The PDK used here is ASAP7 with modified .lib files: the timing, capacitance and power values were changed, while the .lef, .gds and wire RC files are unchanged. All results below are for the modified .lib, and differ from what the original PDK gives.

File: src/rtl/uart_axis_responder.sv
// Command/response sequencer: decodes 'x'/'y'/'z' from the UART receiver, selects the
// accelerometer axis, waits for the reading to settle and streams a framed reply to the transmitter.
module uart_axis_responder #(
  parameter int SETTLE_CYCLES = 50000,
  parameter bit SEND_CHECKSUM = 1'b1
) (
  input  logic        CLK_50,
  input  logic        iRSTN,
  input  logic [7:0]  rx_data,
  input  logic        rx_ready,
  input  logic        tx_busy,
  output logic        tx_start,
  output logic [7:0]  tx_data,
  input  logic [15:0] sample,
  output logic [2:0]  dimension,
  output logic        busy,
  output logic        cmd_dropped,
  output logic [7:0]  frame_count
);

  // state  | meaning
  // IDLE   | waiting for a command byte
  // SETTLE | dimension driven, waiting for the SPI reader to settle
  // LOAD   | waiting for an idle transmitter, then launching the current byte
  // GUARD  | one cycle covering the transmitter's registered busy latency
  // DRAIN  | waiting for the transmitter to finish the current byte
  // DONE   | frame complete, bump the frame counter
  localparam logic [2:0] IDLE   = 3'd0;
  localparam logic [2:0] SETTLE = 3'd1;
  localparam logic [2:0] LOAD   = 3'd2;
  localparam logic [2:0] GUARD  = 3'd3;
  localparam logic [2:0] DRAIN  = 3'd4;
  localparam logic [2:0] DONE   = 3'd5;

  localparam logic [19:0] SETTLE_LAST = 20'(SETTLE_CYCLES - 1);
  localparam logic [1:0]  AXIS_LAST   = SEND_CHECKSUM ? 2'd3 : 2'd2;

  logic [2:0]  state;
  logic [19:0] settleCnt;
  logic [7:0]  header;
  logic [15:0] cap;
  logic [7:0]  chk;
  logic [1:0]  byteIdx;
  logic [1:0]  lastIdx;
  logic        axisFrame;
  logic        isAxisCmd;
  logic [7:0]  curByte;

  assign isAxisCmd = (rx_data == 8'h78) || (rx_data == 8'h79) || (rx_data == 8'h7A);
  assign busy      = (state != IDLE);

  always_comb begin
    curByte = header;
    case (byteIdx)
      2'd1:    curByte = cap[7:0];
      2'd2:    curByte = cap[15:8];
      2'd3:    curByte = chk;
      default: curByte = header;
    endcase
  end

  always_ff @(posedge CLK_50 or negedge iRSTN) begin
    if (!iRSTN) begin
      state       <= IDLE;
      settleCnt   <= '0;
      header      <= '0;
      cap         <= '0;
      chk         <= '0;
      byteIdx     <= '0;
      lastIdx     <= '0;
      axisFrame   <= 1'b0;
      tx_start    <= 1'b0;
      tx_data     <= '0;
      dimension   <= '0;
      cmd_dropped <= 1'b0;
      frame_count <= '0;
    end else begin
      tx_start    <= 1'b0;
      cmd_dropped <= rx_ready && (state != IDLE);
      case (state)
        IDLE: begin
          if (rx_ready) begin
            byteIdx <= '0;
            if (isAxisCmd) begin
              // 'x','y','z' differ only in the two low bits, which map straight to 0/1/2
              dimension <= {1'b0, rx_data[1:0]};
              header    <= rx_data;
              settleCnt <= '0;
              axisFrame <= 1'b1;
              lastIdx   <= AXIS_LAST;
              state     <= SETTLE;
            end else begin
              header    <= 8'h3F;
              axisFrame <= 1'b0;
              lastIdx   <= 2'd0;
              state     <= LOAD;
            end
          end
        end
        SETTLE: begin
          settleCnt <= settleCnt + 20'd1;
          if (settleCnt == SETTLE_LAST) begin
            cap   <= sample;
            chk   <= header ^ sample[7:0] ^ sample[15:8];
            state <= LOAD;
          end
        end
        LOAD: begin
          if (!tx_busy) begin
            tx_start <= 1'b1;
            tx_data  <= curByte;
            state    <= GUARD;
          end
        end
        GUARD: state <= DRAIN;
        DRAIN: begin
          if (!tx_busy) begin
            if (byteIdx != lastIdx) begin
              byteIdx <= byteIdx + 2'd1;
              state   <= LOAD;
            end else begin
              state <= DONE;
            end
          end
        end
        DONE: begin
          if (axisFrame) frame_count <= frame_count + 8'd1;
          state <= IDLE;
        end
        default: state <= IDLE;
      endcase
    end
  end

endmodule

File: config.mk
export PLATFORM = asap7
export DESIGN_NAME = uart_axis_responder
export DESIGN_NICKNAME = d
export VERILOG_FILES = /design/src/rtl/uart_axis_responder.sv
export SDC_FILE = /design/constraint.sdc
export NUM_CORES = 1
export LEC_CHECK = 0
export BUFFER_PORTS_ARGS = -buffer_cell BUFx2_ASAP7_75t_R
export CORE_MARGIN = 1
export CORE_UTILIZATION = 23
export CORNER = TC
export DETAILED_ROUTE_END_ITERATION = 8
export MAX_ROUTING_LAYER = M5
export PLACE_DENSITY = 0.41
export SLEW_MARGIN = 10
export SYNTH_ARGS = -nofsm -noshare
export SYNTH_HDL_FRONTEND = slang
export SYNTH_SLANG_ARGS = --single-unit
export TC_NLDM_LIB_FILES = /design/modified/asap7sc7p5t_AO_RVT_TT_nldm_211120.lib /design/modified/asap7sc7p5t_INVBUF_RVT_TT_nldm_220122.lib /design/modified/asap7sc7p5t_OA_RVT_TT_nldm_211120.lib /design/modified/asap7sc7p5t_SIMPLE_RVT_TT_nldm_211120.lib /design/modified/asap7sc7p5t_SEQ_RVT_TT_nldm_220123.lib
File: constraint.sdc
# times in ps, capacitances in fF
create_clock -name CLK_50 -period 350 [get_ports CLK_50]
set_clock_uncertainty 15 [all_clocks]
set_input_delay 52.5 -clock CLK_50 [delete_from_list [all_inputs] [get_ports CLK_50]]
set_output_delay 52.5 -clock CLK_50 [all_outputs]
set_load 1 [all_outputs]
File: asap7_excerpts/config.mk
# Some lines of asap7/config.mk
# A value set with ?= is a default, which the design's own settings replace.
export DONT_USE_CELLS          = *x1p*_ASAP7* *xp*_ASAP7*
export DONT_USE_CELLS          += SDF* ICG*
export IO_PLACER_H             ?= M4
export IO_PLACER_V             ?= M5
export PLACE_DENSITY ?= 0.60
export MIN_ROUTING_LAYER       ?= M2
export MIN_CLK_ROUTING_LAYER   ?= M4
export MAX_ROUTING_LAYER       ?= M7
File: asap7_excerpts/tech.lef
# Some lines of asap7/lef/asap7_tech_1x_201209.lef
LAYER M1
  TYPE ROUTING ;
  DIRECTION VERTICAL ;
  PITCH 0.036 ;
  WIDTH 0.018 ;
END M1
LAYER M2
  TYPE ROUTING ;
  DIRECTION HORIZONTAL ;
  WIDTH 0.018 ;
  PITCH 0.045 0.036 ;
END M2
LAYER M3
  TYPE ROUTING ;
  DIRECTION VERTICAL ;
  PITCH 0.036 ;
  WIDTH 0.018 ;
END M3
LAYER M4
  TYPE ROUTING ;
  DIRECTION HORIZONTAL ;
  PITCH 0.048 ;
  WIDTH 0.024 ;
END M4
LAYER M5
  TYPE ROUTING ;
  DIRECTION VERTICAL ;
  PITCH 0.048 ;
  WIDTH 0.024 ;
END M5
LAYER M6
  TYPE ROUTING ;
  DIRECTION HORIZONTAL ;
  PITCH 0.064 ;
  WIDTH 0.032 ;
END M6
LAYER M7
  TYPE ROUTING ;
  DIRECTION VERTICAL ;
  PITCH 0.064 ;
  WIDTH 0.032 ;
  TYPE ROUTING ;
  DIRECTION VERTICAL ;
END M7
# Some lines of asap7/lef/asap7sc7p5t_28_R_1x_220121a.lef
SITE asap7sc7p5t
  CLASS CORE ;
  SIZE 0.054 BY 0.270 ;
END asap7sc7p5t
File: asap7_excerpts/setRC.tcl
# Some lines of asap7/setRC.tcl
# kohm/um and fF/um, for estimates until the routed wires are extracted.
set_layer_rc -layer M2 -resistance 4.62311E-02 -capacitance 1.84542E-01
set_layer_rc -layer M3 -resistance 3.63251E-02 -capacitance 1.53955E-01
set_layer_rc -layer M4 -resistance 2.03083E-02 -capacitance 1.89434E-01
set_layer_rc -layer M5 -resistance 1.93005E-02 -capacitance 1.71593E-01
set_layer_rc -layer M6 -resistance 1.18619E-02 -capacitance 1.76146E-01
set_layer_rc -layer M7 -resistance 1.25311E-02 -capacitance 1.47030E-01
set_wire_rc -signal -resistance 3.23151E-02 -capacitance 1.73323E-01
set_wire_rc -clock -resistance 5.13971E-02 -capacitance 1.44549E-01
File: asap7_excerpts/modified/cells.lib
/* modified .lib: these are not the original PDK's values */
/* Excerpt of the modified library that the flow read. It holds, for a selection of cell families,
   the type with the most instances after synthesis of run 1. Some cells of the worst setup path
   after layout of run 1 are included. Delay tables are given for some arcs of that path, cut to the
   rows and columns near its slews and loads. Of an arc's conditions, only those that set its delay
   on the path are kept. The other tables are samples, cut to their first index points. All files
   have the units and conditions of the first. Everything else is left out. */
/* /design/modified/asap7sc7p5t_AO_RVT_TT_nldm_211120.lib (modified) */
library (asap7sc7p5t_AO_RVT_TT_nldm_211120) {
  delay_model : table_lookup;
  capacitive_load_unit (1,ff);
  leakage_power_unit : "1pW";
  time_unit : "1ps";
  voltage_unit : "1V";
  nom_voltage : 0.7;
  lu_table_template (delay_template_7x7_x1) {
    variable_1 : input_net_transition;
    variable_2 : total_output_net_capacitance;
  }
  power_lut_template (power_template_7x7_x1) {
    variable_1 : input_transition_time;
    variable_2 : total_output_net_capacitance;
  }
  cell (AO21x1_ASAP7_75t_R) {
    area : 0.08748;
    leakage_power () {
      value : 160.16;
    }
    pin (Y) {
      direction : output;
      function : "(A1 * A2) + (B)";
      internal_power () {
        related_pin : "B";
        when : "(!A1 * !A2)";
        rise_power (power_template_7x7_x1) {
          index_1 ("5, 10");
          index_2 ("0.72, 1.44, 2.88");
          values ( \
            "0.18193, 0.189227, 0.195201", \
            "0.174442, 0.181327, 0.18752" \
          );
        }
      }
    }
    pin (A1) {
      direction : input;
      capacitance : 0.572706;
    }
    pin (A2) {
      direction : input;
      capacitance : 0.587121;
    }
    pin (B) {
      direction : input;
      capacitance : 0.587859;
    }
  }
  cell (AO21x2_ASAP7_75t_R) {
    area : 0.10206;
    pin (Y) {
      direction : output;
      function : "(A1 * A2) + (B)";
      timing () {
        related_pin : "B";
        timing_sense : positive_unate;
        timing_type : combinational;
        when : "(!A1 * A2)";
        cell_fall (delay_template_7x7_x1) {
          index_1 ("5, 10, 20");
          index_2 ("1.44, 2.88, 5.76");
          values ( \
            "33.7416, 38.3756, 46.0288", \
            "35.4172, 40.0495, 47.7002", \
            "38.8219, 43.4861, 51.1401" \
          );
        }
      }
    }
    pin (A1) {
      direction : input;
      capacitance : 0.573029;
    }
    pin (A2) {
      direction : input;
      capacitance : 0.588954;
    }
    pin (B) {
      direction : input;
      capacitance : 0.589619;
    }
  }
}
/* /design/modified/asap7sc7p5t_INVBUF_RVT_TT_nldm_220122.lib (modified) */
library (asap7sc7p5t_INVBUF_RVT_TT_nldm_211120) {
  lu_table_template (delay_template_7x7_x1) {
    variable_1 : input_net_transition;
    variable_2 : total_output_net_capacitance;
  }
  cell (BUFx2_ASAP7_75t_R) {
    area : 0.0729;
    leakage_power () {
      value : 197.818;
    }
    pin (Y) {
      direction : output;
      function : "A";
      timing () {
        related_pin : "A";
        timing_sense : positive_unate;
        timing_type : combinational;
        cell_rise (delay_template_7x7_x1) {
          index_1 ("5, 10");
          index_2 ("1.44, 2.88");
          values ( \
            "20.9097, 25.0035", \
            "23.1046, 27.1124" \
          );
        }
      }
    }
    pin (A) {
      direction : input;
      capacitance : 0.550307;
    }
  }
  cell (INVx1_ASAP7_75t_R) {
    area : 0.04374;
    leakage_power () {
      value : 108.457;
    }
    pin (Y) {
      direction : output;
      function : "!A";
      timing () {
        related_pin : "A";
        timing_sense : negative_unate;
        timing_type : combinational;
        cell_rise (delay_template_7x7_x1) {
          index_1 ("5, 10");
          index_2 ("0.72, 1.44");
          values ( \
            "6.07829, 8.6603", \
            "7.65544, 10.222" \
          );
        }
      }
    }
    pin (A) {
      direction : input;
      capacitance : 0.495942;
    }
  }
}
/* /design/modified/asap7sc7p5t_OA_RVT_TT_nldm_211120.lib (modified) */
library (asap7sc7p5t_OA_RVT_TT_nldm_211120) {
  lu_table_template (delay_template_7x7_x1) {
    variable_1 : input_net_transition;
    variable_2 : total_output_net_capacitance;
  }
  cell (OA211x2_ASAP7_75t_R) {
    area : 0.11664;
    pin (Y) {
      direction : output;
      function : "(A1 * B * C) + (A2 * B * C)";
      timing () {
        related_pin : "C";
        timing_sense : positive_unate;
        timing_type : combinational;
        when : "(A1 * A2 * B)";
        cell_fall (delay_template_7x7_x1) {
          index_1 ("80, 160");
          index_2 ("1.44, 2.88, 5.76");
          values ( \
            "69.8595, 74.3659, 81.4084", \
            "94.2839, 99.2939, 107.033" \
          );
        }
      }
    }
    pin (A1) {
      direction : input;
      capacitance : 0.517378;
    }
    pin (A2) {
      direction : input;
      capacitance : 0.547922;
    }
    pin (B) {
      direction : input;
      capacitance : 0.417441;
    }
    pin (C) {
      direction : input;
      capacitance : 0.428721;
    }
  }
  cell (OA21x2_ASAP7_75t_R) {
    area : 0.10206;
    leakage_power () {
      value : 412.547;
    }
    pin (Y) {
      direction : output;
      function : "(A1 * B) + (A2 * B)";
    }
    pin (A1) {
      direction : input;
      capacitance : 0.587965;
    }
    pin (A2) {
      direction : input;
      capacitance : 0.619984;
    }
    pin (B) {
      direction : input;
      capacitance : 0.607013;
    }
  }
}
/* /design/modified/asap7sc7p5t_SIMPLE_RVT_TT_nldm_211120.lib (modified) */
library (asap7sc7p5t_SIMPLE_RVT_TT_nldm_211120) {
  lu_table_template (delay_template_7x7_x1) {
    variable_1 : input_net_transition;
    variable_2 : total_output_net_capacitance;
  }
  power_lut_template (power_template_7x7_x1) {
    variable_1 : input_transition_time;
    variable_2 : total_output_net_capacitance;
  }
  cell (AND2x2_ASAP7_75t_R) {
    area : 0.08748;
    leakage_power () {
      value : 242.653;
    }
    pin (Y) {
      direction : output;
      function : "(A * B)";
    }
    pin (A) {
      direction : input;
      capacitance : 0.478493;
    }
    pin (B) {
      direction : input;
      capacitance : 0.521059;
    }
  }
  cell (AND3x4_ASAP7_75t_R) {
    area : 0.20412;
    pin (Y) {
      direction : output;
      function : "(A * B * C)";
      timing () {
        related_pin : "A";
        timing_sense : positive_unate;
        timing_type : combinational;
        cell_rise (delay_template_7x7_x1) {
          index_1 ("40, 80");
          index_2 ("2.88, 5.76, 11.52");
          values ( \
            "37.3211, 41.7245, 49.2731", \
            "45.2211, 49.7657, 57.3461" \
          );
        }
      }
    }
    pin (A) {
      direction : input;
      capacitance : 0.984962;
    }
    pin (B) {
      direction : input;
      capacitance : 0.943315;
    }
    pin (C) {
      direction : input;
      capacitance : 0.974943;
    }
  }
  cell (MAJx2_ASAP7_75t_R) {
    area : 0.13122;
    leakage_power () {
      value : 410.98;
    }
    pin (Y) {
      direction : output;
      function : "(A * B) + (A * C) + (B * C)";
      timing () {
        related_pin : "A";
        timing_sense : positive_unate;
        timing_type : combinational;
        cell_rise (delay_template_7x7_x1) {
          index_1 ("5, 10, 20");
          index_2 ("1.44, 2.88");
          values ( \
            "27.9123, 32.8653", \
            "29.8124, 34.7555", \
            "33.9788, 38.9025" \
          );
        }
      }
    }
    pin (A) {
      direction : input;
      capacitance : 0.549809;
    }
    pin (B) {
      direction : input;
      capacitance : 1.03749;
    }
    pin (C) {
      direction : input;
      capacitance : 0.882289;
    }
  }
  cell (NAND2x1_ASAP7_75t_R) {
    area : 0.08748;
    leakage_power () {
      value : 162.399;
    }
    pin (Y) {
      direction : output;
      function : "(!A) + (!B)";
    }
    pin (A) {
      direction : input;
      capacitance : 0.970379;
    }
    pin (B) {
      direction : input;
      capacitance : 0.970524;
    }
  }
  cell (NAND3x1_ASAP7_75t_R) {
    area : 0.16038;
    pin (Y) {
      direction : output;
      function : "(!A) + (!B) + (!C)";
      timing () {
        related_pin : "B";
        timing_sense : negative_unate;
        timing_type : combinational;
        cell_fall (delay_template_7x7_x1) {
          index_1 ("5, 10, 20, 40");
          index_2 ("5.76, 11.52, 23.04, 46.08");
          values ( \
            "18.0674, 30.9226, 56.6106, 107.97", \
            "19.1933, 32.0371, 57.7361, 109.07", \
            "21.2242, 34.0402, 59.7246, 111.136", \
            "25.1077, 38.092, 63.8022, 115.073" \
          );
        }
      }
    }
    pin (A) {
      direction : input;
      capacitance : 1.26771;
    }
    pin (B) {
      direction : input;
      capacitance : 1.23512;
    }
    pin (C) {
      direction : input;
      capacitance : 1.18384;
    }
  }
  cell (NOR2x1_ASAP7_75t_R) {
    area : 0.08748;
    leakage_power () {
      value : 165.767;
    }
    pin (Y) {
      direction : output;
      function : "(!A * !B)";
      timing () {
        related_pin : "A";
        timing_sense : negative_unate;
        timing_type : combinational;
        cell_rise (delay_template_7x7_x1) {
          index_1 ("5, 10");
          index_2 ("0.72, 1.44");
          values ( \
            "7.59685, 9.89336", \
            "8.8276, 11.1422" \
          );
        }
      }
    }
    pin (A) {
      direction : input;
      capacitance : 1.1015;
    }
    pin (B) {
      direction : input;
      capacitance : 1.1189;
    }
  }
  cell (OR3x1_ASAP7_75t_R) {
    area : 0.08748;
    leakage_power () {
      value : 177.816;
    }
    pin (Y) {
      direction : output;
      function : "(A) + (B) + (C)";
      timing () {
        related_pin : "A";
        timing_sense : positive_unate;
        timing_type : combinational;
        cell_rise (delay_template_7x7_x1) {
          index_1 ("5, 10");
          index_2 ("0.72, 1.44, 2.88");
          values ( \
            "9.44634, 11.6191, 15.7483", \
            "10.6361, 12.8048, 16.9405" \
          );
        }
      }
    }
    pin (A) {
      direction : input;
      capacitance : 0.467292;
    }
    pin (B) {
      direction : input;
      capacitance : 0.436919;
    }
    pin (C) {
      direction : input;
      capacitance : 0.437145;
    }
  }
  cell (TIEHIx1_ASAP7_75t_R) {
    area : 0.04374;
    leakage_power () {
      value : 0.955748;
    }
    pin (H) {
      direction : output;
      function : "1";
    }
  }
  cell (XNOR2x2_ASAP7_75t_R) {
    area : 0.16038;
    leakage_power () {
      value : 255.46;
    }
    pin (Y) {
      direction : output;
      function : "(A * B) + (!A * !B)";
      timing () {
        related_pin : "A";
        timing_sense : positive_unate;
        timing_type : combinational;
        when : "B";
        cell_rise (delay_template_7x7_x1) {
          index_1 ("5, 10, 20");
          index_2 ("1.44, 2.88, 5.76");
          values ( \
            "19.4394, 22.72, 28.354", \
            "20.4643, 23.7446, 29.3796", \
            "22.46, 25.7294, 31.3435" \
          );
        }
      }
      internal_power () {
        related_pin : "B";
        when : "!A";
        rise_power (power_template_7x7_x1) {
          index_1 ("5, 10");
          index_2 ("1.44, 2.88");
          values ( \
            "0.754124, 0.766195", \
            "0.748027, 0.759597" \
          );
        }
      }
    }
    pin (A) {
      direction : input;
      capacitance : 0.904569;
    }
    pin (B) {
      direction : input;
      capacitance : 0.874524;
    }
  }
}
/* /design/modified/asap7sc7p5t_SEQ_RVT_TT_nldm_220123.lib (modified) */
library (asap7sc7p5t_SEQ_RVT_TT_nldm_220123) {
  lu_table_template (delay_template_7x7) {
    variable_1 : input_net_transition;
    variable_2 : total_output_net_capacitance;
  }
  power_lut_template (passive_power_template_7x1) {
    variable_1 : input_transition_time;
  }
  cell (DFFASRHQNx1_ASAP7_75t_R) {
    area : 0.37908;
    leakage_power () {
      value : 409.748;
    }
    pin (QN) {
      direction : output;
      function : "IQN";
      timing () {
        related_pin : "CLK";
        timing_sense : non_unate;
        timing_type : rising_edge;
        cell_rise (delay_template_7x7) {
          index_1 ("20, 40");
          index_2 ("5.76, 11.52");
          values ( \
            "63.9897, 82.457", \
            "68.2291, 86.678" \
          );
        }
      }
    }
    pin (CLK) {
      direction : input;
      capacitance : 0.421238;
      internal_power () {
        when : "(!D * !RESETN * !SETN * !QN)";
        rise_power (passive_power_template_7x1) {
          index_1 ("5, 10");
          values ( \
            "0.339108, 0.335417" \
          );
        }
      }
    }
    pin (D) {
      direction : input;
      capacitance : 0.511128;
    }
    pin (RESETN) {
      direction : input;
      capacitance : 0.673209;
    }
    pin (SETN) {
      direction : input;
      capacitance : 0.9823;
    }
    ff (IQN,IQNN) {
      clear : "!SETN";
      clocked_on : "CLK";
      next_state : "!D";
      preset : "!RESETN";
    }
  }
}
# results with the modified .lib
# --- After elaboration in Yosys (flattened, before gate mapping) ---
# Cells that the tools add are included.
word_totals:
  in_bits: 28
  register_bits: 80
  wordCells: 73
op_classes:
  reduce_logical: 15
  addsub: 3
  mux: 20
  n_bitwise: 3
  n_eq_ne: 19
op_table:
  columns: ["op", "n"]
  rows:
  - ["2-to-1 mux 20 bit", 2]
  - ["one-hot mux 20 bit (2 select lines)", 1]
  - ["== test 8 x 7 -> 1 bit, second input constant", 3]
  - ["one-hot mux 8 bit (3 select lines)", 1]
  - ["adder 20 x 1 -> 20 bit, second input constant", 1]
  - ["== test 20 x 16 -> 1 bit, second input constant", 1]
  - ["bitwise XOR 8 bit", 2]
  - ["2-to-1 mux 3 bit", 5]
  - ["one-hot mux 3 bit (5 select lines)", 1]
  - ["!= test 2 bit, second input constant", 6]
  - ["2-to-1 mux 2 bit", 5]
  - ["adder 8 x 1 -> 8 bit, second input constant", 1]
  - ["2-to-1 mux 8 bit", 1]
  - ["AND reduction 2 bit", 4]
  - ["AND reduction 4 bit", 2]
  - ["== test 3 x 2 -> 1 bit, second input constant", 2]
  - ["== test 3 bit, second input constant", 2]
  - ["AND reduction 3 bit", 2]
  - ["== test 2 bit, second input constant", 2]
  - ["one-hot mux 2 bit (2 select lines)", 1]
  - ["nonzero test 2 bit", 2]
  - ["== test 3 x 1 -> 1 bit, second input constant", 1]
  - ["logical NOT 3 bit", 1]
  - ["2-to-1 mux 1 bit", 3]
  - ["other kinds (7)", 8]

# --- Depth between registers and ports, before layout ---
# Gate-level depths: netlist of run 1.
depth:
  word_depth: 6
  ltp_mapped: 8
  mapped_depth_nobuf: 5

# --- Worst setup path before layout of run 1 ---
# OpenSTA, ideal clock, no wires.
synth_timing:
  path_type: "flip-flop to flip-flop"
  startpoint: "register settleCnt[2]"
  endpoint: "register settleCnt[16]"
  required_time_ps: 328.4
  setup_slack_ps: 78.9
  arrival_time_ps: 249.5
  synth_period_minus_slack_ps: 271.1
  path_stages_with_launch: 7
  path_cell_list: "DFFASRHQNx1 OR4x1 OR5x1 BUFx6f OR4x1 OA211x2 AO21x2"
synth_between:
  elab_chain_cells: 2
synth_rtl:
  columns: ["element", "line", "source"]
  rows:
  - ["start: declaration", "39", "logic [19:0] settleCnt;"]
  - ["start signal: assignment", "101", "settleCnt <= settleCnt + 20'd1;"]
  - ["adder 20 x 1 -> 20 bit", "101", null]
  - ["one-hot mux 20 bit (2 select lines)", "80", "case (state)"]
# Every way passes these cells.
# A chain may end at the register's enable or synchronous reset.

# --- Worst setup path in the final report of run 1 ---
layout_timing:
  startpoint: "register state[0]"
  endpoint: "register settleCnt[16]"
layout_between:
  elab_chain_cells: 3
layout_rtl:
  columns: ["element", "line", "source"]
  rows:
  - ["start: declaration", "38", "logic [2:0] state;"]
  - ["start signal: assignment", "64", "state <= IDLE;"]
  - ["start signal: assignment", "91", "state <= SETTLE;"]
  - ["start signal: assignment", "96", "state <= LOAD;"]
  - ["== test 3 x 1 -> 1 bit / logical NOT 3 bit (equally long branches)", "80", null]
  - ["nonzero test 2 bit (no source line) / != test 2 bit (equally long branches)", null, null]
  - ["AND reduction 3 bit (no source line)", null, null]
# Several ways; a longest one is shown, not always the timed one.

# --- Use of the excerpt's cells after synthesis of run 1 ---
synth_cells_by_type:
  columns: ["cell_type", "n", "area_um2"]
  rows:
  - ["DFFASRHQNx1", 74, 28.052]
  - ["INVx1", 62, 2.712]
  - ["AO21x1", 37, 3.237]
  - ["NAND2x1", 31, 2.712]
  - ["NOR2x1", 22, 1.925]
  - ["OA21x2", 21, 2.143]
  - ["OA211x2", 20, 2.333]
  - ["XNOR2x2", 18, 2.887]
  - ["AND2x2", 18, 1.575]
  - ["OR3x1", 18, 1.575]
  - ["BUFx2", 16, 1.166]
  - ["NAND3x1", 2, 0.321]
  - ["AND3x4", 1, 0.204]
  - ["MAJx2", 1, 0.131]
  - ["AO21x2", 1, 0.102]
  - ["TIEHIx1", 1, 0.044]
  - ["other types (20)", 78, 8.471]
  - ["all cells", 421, 59.588]

# --- Worst setup path after layout of run 1, arc by arc ---
# Loads are pin plus wire capacitance. Wire resistance can move a delay away from a plain table lookup.
layout_launch:
  path_type: "flip-flop to flip-flop"
  launch_clk_at_ps: 80.1
layout_arcs:
  columns: ["cell_type", "pins", "edges", "wire_delay_in_ps", "input_transition_ps", "fanout", "load_cap_fF", "arc_delay_ps", "out_arrival_ps"]
  rows:
  - ["DFFASRHQNx1", "CLK to QN", "rise to rise", 0.0, 28.2, 12, 8.96, 75.2, 155.3]
  - ["AND3x4", "A to Y", "rise to rise", 1.7, 71.9, 4, 3.45, 44.4, 201.4]
  - ["AND2x4", "B to Y", "rise to rise", 0.4, 18.1, 4, 4.32, 25.9, 227.7]
  - ["NAND3x1", "B to Y", "rise to fall", 0.5, 16.3, 22, 15.25, 39.1, 267.3]
  - ["OA211x2", "C to Y", "fall to fall", 4.2, 85.8, 1, 0.69, 69.3, 340.7]
  - ["AO21x2", "B to Y", "fall to fall", 0.1, 15.8, 1, 0.55, 34.5, 375.2]
layout_capture:
  arrival_time_ps: 375.3
  required_time_ps: 411.7
  setup_slack_ps: 36.5

# results with the modified .lib
==> results of run 1 <==
[power breakdown]
| group | internal, uW | switching, uW | leakage [uW] | total, uW |
|---|---|---|---|---|
| logic | 150 | 97.5 | 0.0686 | 248 |
| registers | 268 | 26.5 | 0.0162 | 295 |
| clock network | 112 | 88.6 | 0.00375 | 201 |
[routing by layer]
layer  up-vias  global-route usage, %  part of all wire, %
M6           0                      -                    0
M2        2286                   11.2                   44
M1        1586                      -                    -
M4          27                   1.87                  6.0
M5           0                  0.971                  2.4
M7           -                      -                    0
M3         136                   9.00                   47
[area by class of cell]
type | instances | area [um^2]
clock buffers | 13 | 1.65
clock inverters | 3 | 0.277
fillers | 1205 | 184
inverters | 63 | 2.77
multi-input cells | 261 | 26.9
flip-flops and latches | 74 | 28.1
well taps | 118 | 3.44
tie cells | 75 | 3.28
repair buffers | 74 | 5.57
[placed cells by master (no fill, tap or decap), types with 11 or more instances in the layout]
| master | instances |
|---|---|
| DFFASRHQNx1_ASAP7_75t_R | 74 |
| OA211x2_ASAP7_75t_R | 20 |
| BUFx2_ASAP7_75t_R | 66 |
| OA21x2_ASAP7_75t_R | 21 |
| OR4x1_ASAP7_75t_R | 11 |
| XNOR2x2_ASAP7_75t_R | 18 |
| AND3x1_ASAP7_75t_R | 16 |
| OR3x1_ASAP7_75t_R | 18 |
| NOR2x1_ASAP7_75t_R | 22 |
| NAND2x1_ASAP7_75t_R | 31 |
| TIEHIx1_ASAP7_75t_R | 74 |
| OR2x2_ASAP7_75t_R | 11 |
| INVx1_ASAP7_75t_R | 62 |
| AND2x2_ASAP7_75t_R | 18 |
| AO21x1_ASAP7_75t_R | 37 |
[worst paths after layout]
check                                     end  slack, ps  startpoint
worst max-delay path            settleCnt[16]         36    state[0]
worst min-delay path            settleCnt[14]          3       iRSTN
worst max register to register  settleCnt[16]         36    state[0]
worst min register to register     tx_data[7]         34  tx_data[7]
max in group asynchronous              cap[8]        207       iRSTN
min in group CLK_50                    cap[8]          9   sample[8]
[logic make-up (layout without fill, tap and decap cells)]
group,Yosys count,count (layout),share of synthesized area (%)
simple gates,144,144,22.9
xor+xnor,23,23,6.19
buf+inv,84,153,7.59
flops,74,74,47.1
compound gates,93,93,15.9
other cells,2,75,0.147
fa+ha+maj,1,1,0.220
[registers in the layout, summed over array words and instances, names as in the netlist, 2 cells and up]
name / count
byteIdx: 2
cap: 16
chk: 8
dimension: 2
frame_count: 8
header: 5
settleCnt: 20
state: 3
tx_data: 8
[worst max-delay path: stages, from the launching register on]
cell and delay, ps:
DFFASRHQNx1_ASAP7_75t_R 75, AND3x4_ASAP7_75t_R 44, AND2x4_ASAP7_75t_R 26, NAND3x1_ASAP7_75t_R 39
OA211x2_ASAP7_75t_R 69, AO21x2_ASAP7_75t_R 35
[metrics by stage]
stage	worst slack (ps)	power (uW)	utilization (%)	hold WS, ps
2_1_floorplan	78.9	500	-	21.4
3_3_place_gp	29.8	550	26.9	35.1
3_5_place_dp	29.2	550	26.9	34.8
4_1_cts	36.4	753	28.1	2.14
5_1_grt	25.9	774	28.2	3.19
6_report	36.5	744	28.2	3.28
==> insert_results.sql, run 1 <==
INSERT INTO impl_metrics (metric_group, metric, value, unit) VALUES
('route', 'route.final.wire_length', '1230', 'um'),
('logic_synthesis', 'yosysTopAreaCell', 'DFFASRHQNx1_ASAP7_75t_R', ''),
('logic_synthesis', 'dominant_synthesized_flop_cell', 'DFFASRHQNx1_ASAP7_75t_R', ''),
('place', 'gp_congestion', '0.550', ''),
('route', 'm3RoutedLength', '579', 'um'),
('logic_synthesis', 'yosys.cell_types.count', '36', ''),
('logic_synthesis', 'synth.most_common_cell', 'DFFASRHQNx1_ASAP7_75t_R', ''),
('logic_synthesis', 'synth_cell_area', '59.6', 'um^2'),
('sta', 'worstMarginPinSlew', '138', 'ps'),
('run', 'max_cap_viol_count', '0', ''),
('worst_setup_path', 'setup.worst_path.start_class', 'flip-flop', ''),
('logic_synthesis', 'netlist_instances', '421', ''),
('sta', 'setup-tns-final', '0', 'ps'),
('grt', 'grt.total_usage', '6.12', '%'),
('sta', 'timing.final.hold_violations', '0', ''),
('power_and_ir_drop', 'power_leakage', '0.0886', 'uW'),
('route', 'post_drt_wl_per_cell', '1.80', 'um'),
('final_layout', 'number_of_antenna_cells_inserted', '0', ''),
('sta', 'max-slew-margin-rel', '56.7', '%'),
('grt', 'grt_start_max_net_pins', '35', ''),
('floorplanning', 'design.portCount', '50', ''),
('floorplanning', 'floorplan.die.width', '18.1', 'um'),
('sta', 'max_clock_freq', '3190', 'MHz'),
('logic_synthesis', 'synth_seq_area_share', '47.1', '%'),
('grt', 'grt-ovfl-total', '0', ''),
('place', 'dp.cells', '647', ''),
('logic_synthesis', 'synth_common_cells', 'DFFASRHQNx1_ASAP7_75t_R, INVx1_ASAP7_75t_R, AO21x1_ASAP7_75t_R, NAND2x1_ASAP7_75t_R, NOR2x1_ASAP7_75t_R', ''),
('power_and_ir_drop', 'peak_vdd_ir', '3.24', 'mV'),
('clock_network', 'root_buffer', 'BUFx4_ASAP7_75t_R', ''),
('route', 'drtIter0Drc', '94', ''),
('clock_network', 'post-cts-setup-buffers', '0', ''),
('worst_hold_path', 'timing.hold.worst.class', 'in2async', ''),
('route', 'dr_wl_m4', '73', 'um'),
('route', 'drt_first_pass_iters', '3', ''),
('sta', 'final_max_slew_viol_count', '0', ''),
('route', 'post_detailed_route_drc_marker_count', '0', ''),
('logic_synthesis', 'synth-seq-cells', '74', ''),
('power_and_ir_drop', 'power_density', '10300', 'nW/um^2'),
('route', 'detail-route-antenna-nets', '0', ''),
('clock_network', 'cts-buffers-inserted', '9', ''),
('worst_setup_path', 'timing.critical_path.required', '412', 'ps'),
('clock_network', 'number_of_gates_resized_after_cts', '0', ''),
('worst_setup_path', 'reg2reg_depth', '5', ''),
('floorplanning', 'dieHeight', '18.1', 'um'),
('logic_synthesis', 'synth_area_leaders', 'DFFASRHQNx1_ASAP7_75t_R, AO21x1_ASAP7_75t_R, XNOR2x2_ASAP7_75t_R, INVx1_ASAP7_75t_R, NAND2x1_ASAP7_75t_R', ''),
('clock_network', 'cts_tree', 'built', ''),
('place', 'placed_area', '68.7', 'um^2'),
('clock_network', 'cts.sink_count', '74', ''),
('clock_network', 'clockBufferDepth', '2', ''),
('sta', 'timing.final.crit_period', '314', 'ps'),
('floorplanning', 'floorplan.initialDensity', '23.3', '%'),
('clock_network', 'clkLatencyLatePin', '80', 'ps'),
('place', 'buffer_ports.inserted', '48', ''),
('clock_network', 'cts_hold_repair.buffers', '17', ''),
('place', 'dp.final_hpwl', '898', 'um'),
('grt', 'grt_pass1_wl', '1940', 'um'),
('floorplanning', 'core_region_area', '255', 'um^2'),
('route', 'drt-m2-wl', '542', 'um'),
('final_layout', 'final_cell_area', '72.0', 'um^2'),
('final_layout', 'finish.net_count', '586', ''),
('logic_synthesis', 'synthArstFlopShare', '100', '%'),
('worst_setup_path', 'cp_data_arrival_time', '375', 'ps'),
('route', 'vias', '4035', ''),
('final_layout', 'layout-drive-gt1-share', '33.7', '%'),
('status', 'run_status', 'finished, final reports clean', ''),
('worst_setup_path', 'worstSetupPathType', 'reg2reg', ''),
('final_layout', 'syn_to_final_growth', '20.8', '%'),
('sta', 'fin_crit_sh', '89.6', '%'),
('clock_network', 'cts_max_level', '3', ''),
('route', 'vias_per_cell', '5.93', ''),
('sta', 'rsz0062_at_grt', 'no', '');
(Power assumes the default switching activity.)
==> run 2, diff against run 1 <==
- CELL_PAD_IN_SITES_DETAIL_PLACEMENT: not set -> 0
- CELL_PAD_IN_SITES_GLOBAL_PLACEMENT: not set -> 1
- PLACE_DENSITY: 0.41 -> 0.48
# results with the modified .lib
==> run 2 against run 1 <==
  * Sequential power is 2% lower
  * Register-to-register slack improved by 5 ps
  * Highest routed layer unchanged
  * Clock power is 19% higher
  * Routed wire length is 0.33% higher
  * Cell count unchanged
  * Non-clock buffer count did not move
  * Sequential cell count is the same
  * Global-route usage hardly changed
  * Critical path type unchanged
==> insert_results.sql, run 2 (synthesis results as in run 1) <==
INSERT INTO impl_metrics (metric_group, metric, value, unit) VALUES
('final_layout', 'largest_register_ff_count', '20', ''),
('grt', 'global_route.usage.m2', '11.6', '%'),
('place', 'buffer_ports.inserted', '48', ''),
('sta', 'max_clock_freq', '3240', 'MHz'),
('worst_setup_path', 'setup.worst_path.start_class', 'flip-flop', ''),
('final_layout', 'most_frequent_cells_in_the_layout', 'DFFASRHQNx1_ASAP7_75t_R, TIEHIx1_ASAP7_75t_R, BUFx2_ASAP7_75t_R', ''),
('route', 'drt_first_pass_iters', '3', ''),
('worst_setup_path', 'cp_data_arrival_time', '359', 'ps'),
('final_layout', 'syn_to_final_growth', '21.7', '%'),
('clock_network', 'cts.sink_count', '74', ''),
('floorplanning', 'floorplan.die.width', '18.1', 'um'),
('final_layout', 'reg.largest.list', 'settleCnt x20, cap x16', ''),
('worst_setup_path', 'cell_chain_critical_path', 'AND3x4 -> AND2x4 -> NAND3x1 -> OA211x2 -> AO21x1', ''),
('route', 'detail-route-antenna-nets', '0', ''),
('route', 'post_detailed_route_drc_marker_count', '0', ''),
('worst_setup_path', 'crit_slowest_cell', 'DFFASRHQNx1_ASAP7_75t_R', ''),
('power_and_ir_drop', 'peak_vdd_ir', '3.00', 'mV'),
('sta', 'worstMarginPinSlew', '156', 'ps'),
('final_layout', 'layout.core_utilization', '28.4', '%'),
('status', 'run_status', 'finished, final reports clean', ''),
('grt', 'globalRoute.busiestLayer', 'M2', ''),
('sta', 'rsz0062_at_grt', 'no', ''),
('sta', 'fin_crit_sh', '88.2', '%'),
('clock_network', 'cts_max_level', '3', ''),
('grt', 'grt_pass1_wl', '1920', 'um'),
('grt', 'grt_start_max_net_pins', '75', ''),
('sta', 'timing.final.crit_period', '309', 'ps'),
('worst_setup_path', 'worstSetupPathType', 'reg2reg', ''),
('place', 'dp.final_hpwl', '882', 'um'),
('clock_network', 'clkLatencyLatePin', '82', 'ps'),
('final_layout', 'final_cell_area', '72.5', 'um^2'),
('sta', 'layout_setup_ws', '41.3', 'ps'),
('grt', 'number_of_global_route_vias_before_repair', '3760', ''),
('clock_network', 'clock_edge_transition_at_the_registers_on_the_reported_setup_and_hold_paths', '29', 'ps'),
('sta', 'final-setup-viol-count', '0', ''),
('run', 'max_cap_viol_count', '0', ''),
('place', 'placed_area', '68.9', 'um^2'),
('floorplanning', 'die_area', '327', 'um^2'),
('route', 'post_drt_wl_per_cell', '1.80', 'um'),
('sta', 'final_max_slew_viol_count', '0', ''),
('worst_setup_path', 'cp_max_fo', '22', ''),
('final_layout', 'layout-drive-gt1-share', '33.6', '%'),
('clock_network', 'cts-buffers-inserted', '9', ''),
('power_and_ir_drop', 'power_leakage', '0.0906', 'uW'),
('grt', 'grtUsagem4', '1.60', '%'),
('sta', 'max-slew-margin-rel', '51.3', '%'),
('place', 'worst_setup_slack_before_clock_tree_synthesis', '24.7', 'ps'),
('route', 'route.final.wire_length', '1230', 'um'),
('final_layout', 'registers.top_by_ff_count', 'settleCnt', ''),
('route', 'vias', '4031', ''),
('place', 'gp_congestion', '0.547', ''),
('floorplanning', 'floorplan.initialDensity', '23.3', '%'),
('grt', 'grt-ovfl-total', '0', ''),
('sta', 'timing.final.hold_violations', '0', ''),
('grt', 'grt.total_usage', '6.11', '%'),
('worst_setup_path', 'timing.critical_path.to_type', 'flip-flop', ''),
('clock_network', 'cts_tree', 'built', ''),
('clock_network', 'clockBufferDepth', '2', ''),
('route', 'vias_per_cell', '5.92', ''),
('floorplanning', 'dieHeight', '18.1', 'um'),
('clock_network', 'post-cts-setup-buffers', '0', ''),
('route', 'drtIter0Drc', '99', ''),
('final_layout', 'finish.net_count', '586', ''),
('power_and_ir_drop', 'total_power', '783', 'uW'),
('floorplanning', 'core_region_area', '255', 'um^2'),
('floorplanning', 'rows', '59', ''),
('final_layout', 'number_of_antenna_cells_inserted', '0', ''),
('worst_setup_path', 'timing.critical_path.required', '400', 'ps'),
('worst_setup_path', 'worst_path_largest_cell_delay', '71', 'ps'),
('worst_hold_path', 'timing.hold.worst.class', 'in2reg', ''),
('clock_network', 'root_buffer', 'BUFx4_ASAP7_75t_R', ''),
('sta', 'setup-tns-final', '0', 'ps'),
('floorplanning', 'design.portCount', '50', ''),
('power_and_ir_drop', 'power_density', '10800', 'nW/um^2'),
('grt', 'use_m3', '8.66', '%');
run 2: power by group:
part           total [uW]  switching (uW)  internal, uW
sequential            290            21.7           268
combinational         253             102           151
clock                 240            91.9           148
run 2: routing by layer:
layer / wire (um) / share of wire (%)
M2: 563 / 46
M3: 573 / 47
M4: 57 / 4.6
M6: 0 / 0
M7: 0 / 0
M5: 35 / 2.8
run 2: per-stage QoR:
| stage | cells | hold WS [ps] |
|---|---|---|
| 6_report | 681 | 6.29 |
| 5_1_grt | 681 | 1.48 |
| 4_1_cts | 681 | 4.28 |
| 3_5_place_dp | 648 | 35.0 |
| 3_3_place_gp | 648 | 35.5 |
| 2_1_floorplan | 494 | 21.4 |
run 2: cell type report:
type,count,area (um^2)
fill,1234,183
sequential,74,28.1
multi-input combinational,261,26.9
timing repair buffer,74,5.70
tap,118,3.44
tie,75,3.28
inverter,63,2.77
clock buffer,12,2.00
clock inverter,4,0.335
run 2: path summary, 6_finish.rpt:
| path | depth (start not counted) | from | slack [ps] | endpoint |
|---|---|---|---|---|
| setup / recovery | 5 | state[1] | 41 | settleCnt[6] |
| hold / removal | 3 | tx_busy | 6 | tx_data[7] |
| setup reg to reg | 5 | state[1] | 41 | settleCnt[6] |
| hold reg to reg | 1 | dimension[1] | 34 | dimension[1] |
| max in group asynchronous | 3 | iRSTN | 253 | cap[14] |
| min in group asynchronous | 3 | iRSTN | 19 | settleCnt[11] |
run 2: critical path: cells and delay by family, from the launching register on:
kind	cells	cell delay, ps
flip-flops	1	71
AND/OR/NAND/NOR	3	130
AO/OA/AOI/OAI	2	72
run 2: what timing repair did:
| item | 4_1_cts | 5_1_grt |
|---|---|---|
| gates resized for setup | 0 | 0 |
| hold buffers | 17 | 0 |
| endpoints found under the hold margin | 21 | 0 |
| setup endpoints to repair | 0 | 0 |
==> run 3, diff against run 2 <==
- CORE_ASPECT_RATIO: not set -> 0.7
- GPL_TIMING_DRIVEN: not set -> 0
# results with the modified .lib
==> run 3 against run 2 <==
  * Setup slack better by 8.0 ps
  * Clock power down 20%
  * Register-to-register slack gained 8 ps
  * Power shrank 4.1%
  * Count of clock-buffer cells in the layout is the same
  * Sequential share of layout area is 0.22 points lower
  * Critical path depth grew 2
  * Routed wire length rose by 9.9%
  * Utilization grew 0.38 points
  * Via count rose by 3.3%
  * Hold slack better by 0.068 ps
  * Design area grew 0.58%
  * Largest cell class unchanged
  * Largest power group unchanged
  * Highest routed layer unchanged
==> insert_results.sql, run 3 (synthesis results as in run 1) <==
INSERT INTO impl_metrics (metric_group, metric, value, unit) VALUES
('sta', 'worstMarginPinSlew', '67.6', 'ps'),
('clock_network', 'post-cts-setup-buffers', '0', ''),
('final_layout', 'fillers', '1208', ''),
('grt', 'grt.total_usage', '6.73', '%'),
('worst_setup_path', 'timing.critical_path.from', 'state[1]', ''),
('route', 'drt_first_pass_iters', '2', ''),
('place', 'dp.final_hpwl', '1010', 'um'),
('worst_setup_path', 'cp_data_arrival_time', '351', 'ps'),
('worst_setup_path', 'cell_chain_critical_path', 'BUFx6f -> AND3x4 -> AND2x4 -> NAND3x1 -> BUFx2 -> AND3x1 -> AO21x1', ''),
('worst_setup_path', 'timing.critical_path.to_type', 'flip-flop', ''),
('final_layout', 'finish.net_count', '601', ''),
('sta', 'timing.final.crit_period', '301', 'ps'),
('worst_setup_path', 'cp_max_fo', '10', ''),
('grt', 'grt_start_max_net_pins', '34', ''),
('place', 'buffer_ports.inserted', '48', ''),
('place', 'placed_area', '69.8', 'um^2'),
('route', 'post_detailed_route_drc_marker_count', '0', ''),
('grt', 'grt_pass1_wl', '2120', 'um'),
('floorplanning', 'dieHeight', '15.5', 'um'),
('clock_network', 'root_buffer', 'BUFx4_ASAP7_75t_R', ''),
('clock_network', 'cts.sink_count', '74', ''),
('sta', 'layout_setup_ws', '49.2', 'ps'),
('sta', 'final-setup-viol-count', '0', ''),
('worst_hold_path', 'hp-start', 'tx_busy', ''),
('sta', 'timing.final.hold_violations', '0', ''),
('final_layout', 'number_of_antenna_cells_inserted', '0', ''),
('worst_setup_path', 'timing.critical_path.required', '400', 'ps'),
('worst_setup_path', 'worst_path_largest_cell_delay', '54', 'ps'),
('floorplanning', 'floorplan.die.width', '21.2', 'um'),
('place', 'worst_setup_slack_before_clock_tree_synthesis', '37.2', 'ps'),
('final_layout', 'registers.top_by_ff_count', 'settleCnt', ''),
('status', 'run_status', 'finished, final reports clean', ''),
('worst_setup_path', 'crit-reg2reg-launch', 'state[1]', ''),
('clock_network', 'number_of_gates_resized_after_cts', '0', ''),
('sta', 'rsz0062_at_grt', 'no', ''),
('final_layout', 'layout-drive-gt1-share', '35.3', '%'),
('route', 'vias', '4165', ''),
('grt', 'grt-ovfl-total', '0', ''),
('clock_network', 'cts-buffers-inserted', '9', ''),
('floorplanning', 'floorplan.initialDensity', '23.5', '%'),
('floorplanning', 'rows', '49', ''),
('sta', 'fin_crit_sh', '85.9', '%'),
('sta', 'setup-tns-final', '0', 'ps'),
('place', 'gp_congestion', '0.555', ''),
('clock_network', 'cts_tree', 'built', ''),
('floorplanning', 'design.portCount', '50', ''),
('route', 'm3RoutedLength', '579', 'um'),
('route', 'detail-route-antenna-nets', '0', ''),
('floorplanning', 'core_region_area', '254', 'um^2'),
('worst_setup_path', 'worstSetupPathType', 'reg2reg', ''),
('route', 'vias_per_cell', '6.16', ''),
('final_layout', 'reg.largest.list', 'settleCnt x20, cap x16', ''),
('grt', 'number_of_global_route_vias_before_repair', '3934', ''),
('final_layout', 'layout.core_utilization', '28.8', '%'),
('sta', 'fin_hold_ws', '6.36', 'ps'),
('route', 'route.final.wire_length', '1350', 'um'),
('sta', 'max_clock_freq', '3320', 'MHz'),
('clock_network', 'clock_edge_transition_at_the_registers_on_the_reported_setup_and_hold_paths', '29', 'ps'),
('clock_network', 'clockBufferDepth', '2', ''),
('power_and_ir_drop', 'power_leakage', '0.0926', 'uW'),
('route', 'drt-m2-wl', '676', 'um'),
('route', 'dr_wl_m4', '54', 'um'),
('final_layout', 'largest_register_ff_count', '20', ''),
('worst_setup_path', 'setup.worst_path.start_class', 'flip-flop', ''),
('run', 'max_cap_viol_count', '0', ''),
('sta', 'max-slew-margin-rel', '78.9', '%'),
('sta', 'final_max_slew_viol_count', '0', ''),
('clock_network', 'clkLatencyLatePin', '81', 'ps'),
('floorplanning', 'die_area', '328', 'um^2'),
('worst_hold_path', 'timing.hold.worst.class', 'in2reg', ''),
('power_and_ir_drop', 'power_density', '10300', 'nW/um^2'),
('route', 'drtIter0Drc', '88', ''),
('final_layout', 'syn_to_final_growth', '22.4', '%'),
('power_and_ir_drop', 'peak_vdd_ir', '2.25', 'mV'),
('final_layout', 'most_frequent_cells_in_the_layout', 'BUFx2_ASAP7_75t_R, DFFASRHQNx1_ASAP7_75t_R, TIEHIx1_ASAP7_75t_R', ''),
('final_layout', 'most_common_library_cell_in_the_layout_ignoring_fill_and_taps', 'BUFx2_ASAP7_75t_R', ''),
('clock_network', 'cts_max_level', '3', ''),
('route', 'post_drt_wl_per_cell', '2.00', 'um'),
('worst_setup_path', 'crit_slowest_cell', 'BUFx2_ASAP7_75t_R', ''),
('final_layout', 'final_cell_area', '72.9', 'um^2');
==> run 3: changes by cell type in the layout (fill, tap and decap cells not counted), moves of 2 or more <==
| cell | delta |
|---|---|
| BUFx2_ASAP7_75t_R | +16 |
| BUFx3_ASAP7_75t_R | -3 |
| BUFx16f_ASAP7_75t_R | +2 |
| BUFx24_ASAP7_75t_R | -2 |
==> run 3: path summary, 6_finish.rpt <==
check	cells past startpoint	end	slack, ps
setup / recovery	7	settleCnt[17]	49
hold / removal	3	tx_data[7]	6
setup reg to reg	7	settleCnt[17]	49
hold reg to reg	1	dimension[1]	35
max in group asynchronous	3	tx_data[3]	274
min in group asynchronous	3	settleCnt[11]	8
==> run 3: layout make-up <==
type,instances,area [um^2],area share (%)
multi-input combinational,261,26.9,36.9
clock buffer,12,1.50,2.06
timing repair buffer,68,5.47,7.50
inverter,63,2.77,3.80
tie,75,3.28,4.50
tap,98,2.86,3.92
buffer,21,1.75,2.40
clock inverter,4,0.321,0.440
sequential,74,28.1,38.5
==> run 3: report_power, final <==
group	total [uW]	internal, uW	switching, uW	leakage (uW)
clock	193	104	88.6	0.00355
combinational	273	161	112	0.0728
sequential	285	268	17.1	0.0162
==> run 3: through the flow <==
step                power, uW  instances
floorplan                 500        494
global placement          562        640
detailed placement        566        642
CTS                       761        676
global route              781        676
finish                    751        676
==> run 3: worst max-delay path: cells and delay by family (launching register included) <==
family | cells | cell delay, ps
and+or+nand+nor | 4 | 113
buffers and inverters | 2 | 83
DFF | 1 | 49
AOI/OAI and AO/OA | 1 | 22
==> run 3: per-layer routing <==
| metal | GRT usage, % | vias up | share of wire [%] |
|---|---|---|---|
| M1 | - | 1616 | - |
| M2 | 13.6 | 2377 | 50 |
| M3 | 8.94 | 129 | 43 |
| M4 | 1.45 | 43 | 4.0 |
| M5 | 1.47 | 0 | 3.0 |
| M6 | - | 0 | 0 |
| M7 | - | - | 0 |
==> run 3: timing repair <==
action,4_1_cts,5_1_grt
setup endpoints to repair,0,0
endpoints found under the hold margin,31,0
hold buffers,18,0
